`src/rtl/bsg_link_pkg.sv`:
```
// bsg_link_pkg: shared link widths, credit constants and upstream FSM state type
package bsg_link_pkg;

    localparam int CORE_W      = 32;
    localparam int IO_W        = 8;
    localparam int CREDIT_MAX  = 64;
    localparam int TOKEN_BATCH = 8;
    localparam int CREDIT_W    = $clog2(CREDIT_MAX + 1);

    typedef enum logic [2:0] {
        IDLE,
        B0,
        B1,
        B2,
        B3
    } up_state_e;

endpackage

```
`src/rtl/bsg_two_fifo.sv`:
```
// bsg_two_fifo: two-entry valid/ready buffer; enq_ready reflects pre-dequeue occupancy
module bsg_two_fifo #(
    parameter int W = 32
) (
    input  logic         clk,
    input  logic         rst,
    input  logic         enq_valid,
    input  logic [W-1:0] enq_data,
    output logic         enq_ready,
    output logic         deq_valid,
    output logic [W-1:0] deq_data,
    input  logic         deq_yumi
);

    logic [W-1:0] mem [2];
    logic         wptr;
    logic         rptr;
    logic [1:0]   cnt;
    logic         push;
    logic         pop;

    assign enq_ready = cnt != 2'd2;
    assign deq_valid = cnt != 2'd0;
    assign push      = enq_valid & enq_ready;
    assign pop       = deq_yumi & deq_valid;
    assign deq_data  = mem[rptr];

    // pointer and occupancy bookkeeping
    always_ff @(posedge clk or negedge rst) begin
        if (!rst) begin
            wptr <= 1'b0;
            rptr <= 1'b0;
            cnt  <= 2'd0;
        end else begin
            if (push) wptr <= ~wptr;
            if (pop) rptr <= ~rptr;
            cnt <= cnt + 2'(push) - 2'(pop);
        end
    end

    // storage needs no reset: it is only read while deq_valid is high
    always_ff @(posedge clk) begin
        if (push) mem[wptr] <= enq_data;
    end

endmodule

```
`src/rtl/bsg_upstream_ch.sv`:
```
// bsg_upstream_ch: credit-flow upstream channel serializing core words into io bytes
module bsg_upstream_ch #(
    parameter int CORE_W      = bsg_link_pkg::CORE_W,
    parameter int IO_W        = bsg_link_pkg::IO_W,
    parameter int CREDIT_MAX  = bsg_link_pkg::CREDIT_MAX,
    parameter int TOKEN_BATCH = bsg_link_pkg::TOKEN_BATCH
) (
    input  logic                              clk,
    input  logic                              rst,
    input  logic                              core_valid_in,
    input  logic [CORE_W-1:0]                 core_data_in,
    output logic                              core_ready_out,
    output logic                              io_valid_out,
    output logic [IO_W-1:0]                   io_data_out,
    input  logic                              io_token_in,
    output logic [$clog2(CREDIT_MAX+1)-1:0]   credit_cnt,
    output logic                              credit_err
);

    import bsg_link_pkg::*;

    localparam int CW = $clog2(CREDIT_MAX + 1);

    up_state_e         state;
    up_state_e         state_nxt;
    logic              fifo_valid;
    logic [CORE_W-1:0] fifo_data;
    logic              fifo_yumi;
    logic              emit;
    logic              consume;
    logic [1:0]        byte_sel;
    logic [IO_W-1:0]   byte_mux;
    logic              has_credit;
    logic              token_r;
    logic              token_toggle;
    logic [CW:0]       credit_sum;

    bsg_two_fifo #(.W(CORE_W)) u_fifo (
        .clk       (clk),
        .rst       (rst),
        .enq_valid (core_valid_in),
        .enq_data  (core_data_in),
        .enq_ready (core_ready_out),
        .deq_valid (fifo_valid),
        .deq_data  (fifo_data),
        .deq_yumi  (fifo_yumi)
    );

    assign has_credit   = credit_cnt != '0;
    assign token_toggle = io_token_in ^ token_r;
    assign byte_mux     = fifo_data[IO_W*int'(byte_sel) +: IO_W];
    // a returned batch and a consumed credit on the same edge net together
    assign credit_sum   = {1'b0, credit_cnt}
                        + (token_toggle ? (CW+1)'(TOKEN_BATCH) : '0)
                        - (CW+1)'(consume);

    // next-state and per-edge byte emission; each half-word start costs one credit
    always_comb begin
        state_nxt = state;
        emit      = 1'b0;
        consume   = 1'b0;
        fifo_yumi = 1'b0;
        byte_sel  = 2'd0;
        case (state)
            IDLE: begin
                if (fifo_valid && has_credit) begin
                    state_nxt = B0;
                    emit      = 1'b1;
                    consume   = 1'b1;
                end
            end
            B0: begin
                state_nxt = B1;
                emit      = 1'b1;
                byte_sel  = 2'd1;
            end
            B1: begin
                if (has_credit) begin
                    state_nxt = B2;
                    emit      = 1'b1;
                    consume   = 1'b1;
                    byte_sel  = 2'd2;
                end
            end
            B2: begin
                state_nxt = B3;
                emit      = 1'b1;
                fifo_yumi = 1'b1;
                byte_sel  = 2'd3;
            end
            B3: begin
                state_nxt = (fifo_valid && has_credit) ? B0 : IDLE;
                emit      = fifo_valid && has_credit;
                consume   = fifo_valid && has_credit;
            end
            default: state_nxt = IDLE;
        endcase
    end

    // FSM state register
    always_ff @(posedge clk or negedge rst) begin
        if (!rst) state <= IDLE;
        else state <= state_nxt;
    end

    // registered io byte lane; data holds its last value while idle
    always_ff @(posedge clk or negedge rst) begin
        if (!rst) begin
            io_valid_out <= 1'b0;
            io_data_out  <= '0;
        end else begin
            io_valid_out <= emit;
            if (emit) io_data_out <= byte_mux;
        end
    end

    // credit counter with token-toggle returns, saturation and sticky overflow flag
    always_ff @(posedge clk or negedge rst) begin
        if (!rst) begin
            credit_cnt <= CW'(CREDIT_MAX);
            credit_err <= 1'b0;
            token_r    <= 1'b0;
        end else begin
            token_r <= io_token_in;
            if (credit_sum > (CW+1)'(CREDIT_MAX)) begin
                credit_cnt <= CW'(CREDIT_MAX);
                credit_err <= 1'b1;
            end else begin
                credit_cnt <= credit_sum[CW-1:0];
            end
        end
    end

endmodule

```
`config.mk`:
```
export PLATFORM = ihp-sg13g2
export DESIGN_NAME = bsg_upstream_ch
export DESIGN_NICKNAME = d
export VERILOG_FILES = /design/src/rtl/bsg_link_pkg.sv /design/src/rtl/bsg_two_fifo.sv /design/src/rtl/bsg_upstream_ch.sv
export SDC_FILE = /design/constraint.sdc
export NUM_CORES = 1
export LEC_CHECK = 0
export BUFFER_PORTS_ARGS = -buffer_cell sg13g2_buf_2
export CAP_MARGIN = 20
export CORE_MARGIN = 22
export CORE_UTILIZATION = 34
export CTS_CLUSTER_SIZE = 4
export DETAILED_ROUTE_END_ITERATION = 10
export GPL_TIMING_DRIVEN = 1
export PLACE_DENSITY = 0.6
export SETUP_SLACK_MARGIN = 0.5
export SYNTH_ARGS = -nofsm -noshare
export SYNTH_HDL_FRONTEND = slang
export SYNTH_SLANG_ARGS = --single-unit
```
`constraint.sdc`:
```
create_clock -name clk -period 1.3 [get_ports clk]
set_clock_uncertainty 0.1 [all_clocks]
set_input_delay 0.13 -clock clk [delete_from_list [all_inputs] [get_ports clk]]
set_output_delay 0.13 -clock clk [all_outputs]
set_load 0.02 [all_outputs]
```
==> summary.md <==
| Metric | Value |
|---|---|
| Vias in the first global route | 3497 |
| R2r worst-path depth | 9 |
| Crit path DAT | 1430 ps |
| First-pass GRT wire length | 23.5 mm |
| Initial drt markers | 113 |
| Setup crit end kind | register |
| Slew Limit Fails | 0 |
| CTS Sinks | 89 |
| Setup Crit Path Kind | register to register |
| CTS tree | done |
| Peak supply drop | 11.7 mV |
| Syn Inst Count | 314 |
| RSZ-0062 raised after global routing | yes |
| Max-fanout violation count | 1 |
| Leakage | 709 nW |
| Final setup viols | 11 |
| WHS Path Cells | 4 |
| Power per cell area | 1270 nW/um^2 |
| Vias per cell | 5.45 |
| Post-synth cell types | 29 |
| Max transition margin | 90.2% |
| CTS H-tree depth | 4 |
| Chip Height | 192 um |
| Outcome | complete, but fails checks |
| Syn_area_per_cell | 23.7 um^2 |
| Final min period | 1360 ps |
| Worst setup SP type | register |
| CP max FO | 5 |
| Final wirelength | 15.2 mm |
| Share of cells above drive strength 1 | 30.4% |
| Drt first pass iters | 4 |
| Max frequency | 738 MHz |
| Max_cap viols | 0 |
| Die Wd | 192 um |
| DRC violations left | 0 |
| Core Region | 21200 um^2 |
| Num CTS Buffers | 17 |
| Failing checks | max-fanout violations, negative setup slack |
| # nets final | 605 |
| Initial antenna violation count | 0 |
| WHS | 52.9 ps |
| Largest net degree at the start of global routing | 17 |
| Final hold viol count | 0 |
| Rows | 38 |
| Worst-path clk slew | 30 ps |
| Clock insertion delay at the later pin of the skew report | 300 ps |
| Wirelength per Cell | 26.2 um |
| YS warnings | 1 |
| Area of the multi-input gates | 3030 um^2 |
| Fillers | 1069 |
| FF+latch count, synth | 89 |
| Sequential fraction of the synthesis area | 58.5% |
| Total track usage | 5.68% |
| Tcrit/Tclk final | 104% |
| Initial core utilization | 35.1% |
| GP Congestion | 0.497 |
| Area Overhead vs Synth | 60.3% |
| N_diodes | 0 |
| Root Buffer | buf_8 |
| Sequential Area | 4400 um^2 |
| Tap cells | 0 |
| Die Area | 36900 um^2 |
| Mapped Area | 7450 um^2 |
| Worst Hold Class | input port to register |
| I/O Pins | 54 |
| Detailed-route via count | 3173 |
| Pre-CTS WS | -19.4 ps |
| Final ANT Viol Nets | 0 |
| Maximum clock path buffer count | 2 |
| CP Data Required Time | 1380 ps |
| Port buffer count | 53 |
| Grt ovf | 0 |
| Detailed placer's ending HPWL | 10.7 mm |
| Final Worst Setup Slack | -55.8 ps |
| Measured slew at the worst slew-check pin | 245 ps |
sequential cells by signal, indices dropped and copies added, names as in the netlist, 2 cells and up:
signal,count
credit_cnt,7
io_data_out,8
state,3
u_fifo.cnt,2
u_fifo.mem,64
Yosys cell counts:
cell       n  area [um^2]
nand2_1   15          109
nor2b_1    2         18.1
a21o_1     8          102
nor3_1     9         81.6
a21oi_1    8         72.6
buf_1      7         50.8
nand3_1    3         27.2
buf_4      2         29.0
tiehi      1         7.26
xnor2_1    4         58.1
buf_2      6         54.4
nor4_2     1         21.8
nand4_1    2         21.8
inv_1     10         54.4
or4_1      2         29.0
mux2_1    73         1320
mux4_1    12          457
o21ai_1   24          218
xor2_1     1         14.5
a22oi_1    7         75.9
nand3b_1   4         50.8
nand2b_1   6         54.4
or2_1      3         27.2
and4_1     1         14.5
nor2_2     1         10.9
a21oi_2    1         14.5
nor4_1     1         10.9
dfrbpq_1  89         4360
nor2_1    11         79.8
worst paths after layout:
check	to	slack (ps)	start
min in group asynchronous	credit_cnt[6]	110	rst
worst max register to register	io_data_out[7]	-60	credit_cnt[2]
worst min register to register	u_fifo.wptr	210	u_fifo.wptr
max in group asynchronous	u_fifo.cnt[0]	670	rst
worst min-delay path	u_fifo.cnt[1]	50	core_valid_in
worst max-delay path	io_data_out[7]	-60	credit_cnt[2]
placed cells by master (no fill, tap or decap), drive strengths merged, types with 12 or more instances in the layout:
master       netlist  layout
buf               15     178
inv               10      17
o21ai             24      24
mux2              73      73
nor2              12      12
mux4              12      12
dfrbpq            89      89
dlygate4sd3        0      35
tiehi              1      64
nand2             15      15
through the flow:
step           cells  instance area (um^2)  util (%)  TNS, ps  power, mW
5_1_grt          582                 11900      56.2    -1430       15.9
6_report         582                 11900      56.2     -238       15.2
3_5_place_dp     469                  8840      41.6    -76.0       10.3
2_1_floorplan    377                  8120         -        0       9.11
3_3_place_gp     469                  8840      41.6        0       10.2
4_1_cts          569                 11500      54.4    -4.54       14.7
timing repair:
action / 4_1_cts / 5_1_grt
gates resized for setup: 110 / 33
endpoints found under the hold margin: 71 / 0
setup endpoints to repair: 105 / 105
pin swaps: 6 / 11
setup buffers: 33 / 13
hold buffers: 35 / 0
layer usage:
metal / up-vias / wire, um / global-route usage (%)
Metal1: 1688 / - / -
Metal2: 1430 / 8610 / 14.7
Metal3: 55 / 6310 / 8.74
Metal4: 0 / 322 / 0
Metal5: - / 0 / 0
final cells by class:
cell class                 instances  area share, %
inverter                          10          0.668
sequential                        89           36.8
tie                               64           3.89
multi-input combinational        199           25.3
timing repair buffer             188           26.2
clock buffer                      25           6.76
clock inverter                     7          0.319
power by group:
group	switching, mW	total (mW)	internal [mW]
clock network	0.887	2.81	1.93
registers	0.543	6.18	5.64
logic	2.26	6.19	3.93
kinds of logic after synthesis:
group / after synthesis / synth area share, %
AO/OA/AOI/OAI: 48 / 6.48
XOR/XNOR: 5 / 0.974
buffers and inverters: 25 / 2.53
flip-flops: 89 / 58.5
multiplexers: 85 / 23.9
other: 1 / 0.0974
AND/OR/NAND/NOR: 61 / 7.48
critical path: stages (launching register included):
cell	delay (ps)
dfrbpq_2	190
or2_1	110
nand2b_1	90
o21ai_1	130
buf_4	160
buf_2	110
buf_8	80
mux4_1	120
a22oi_1	90
o21ai_1	50
(Power assumes the default switching activity.)
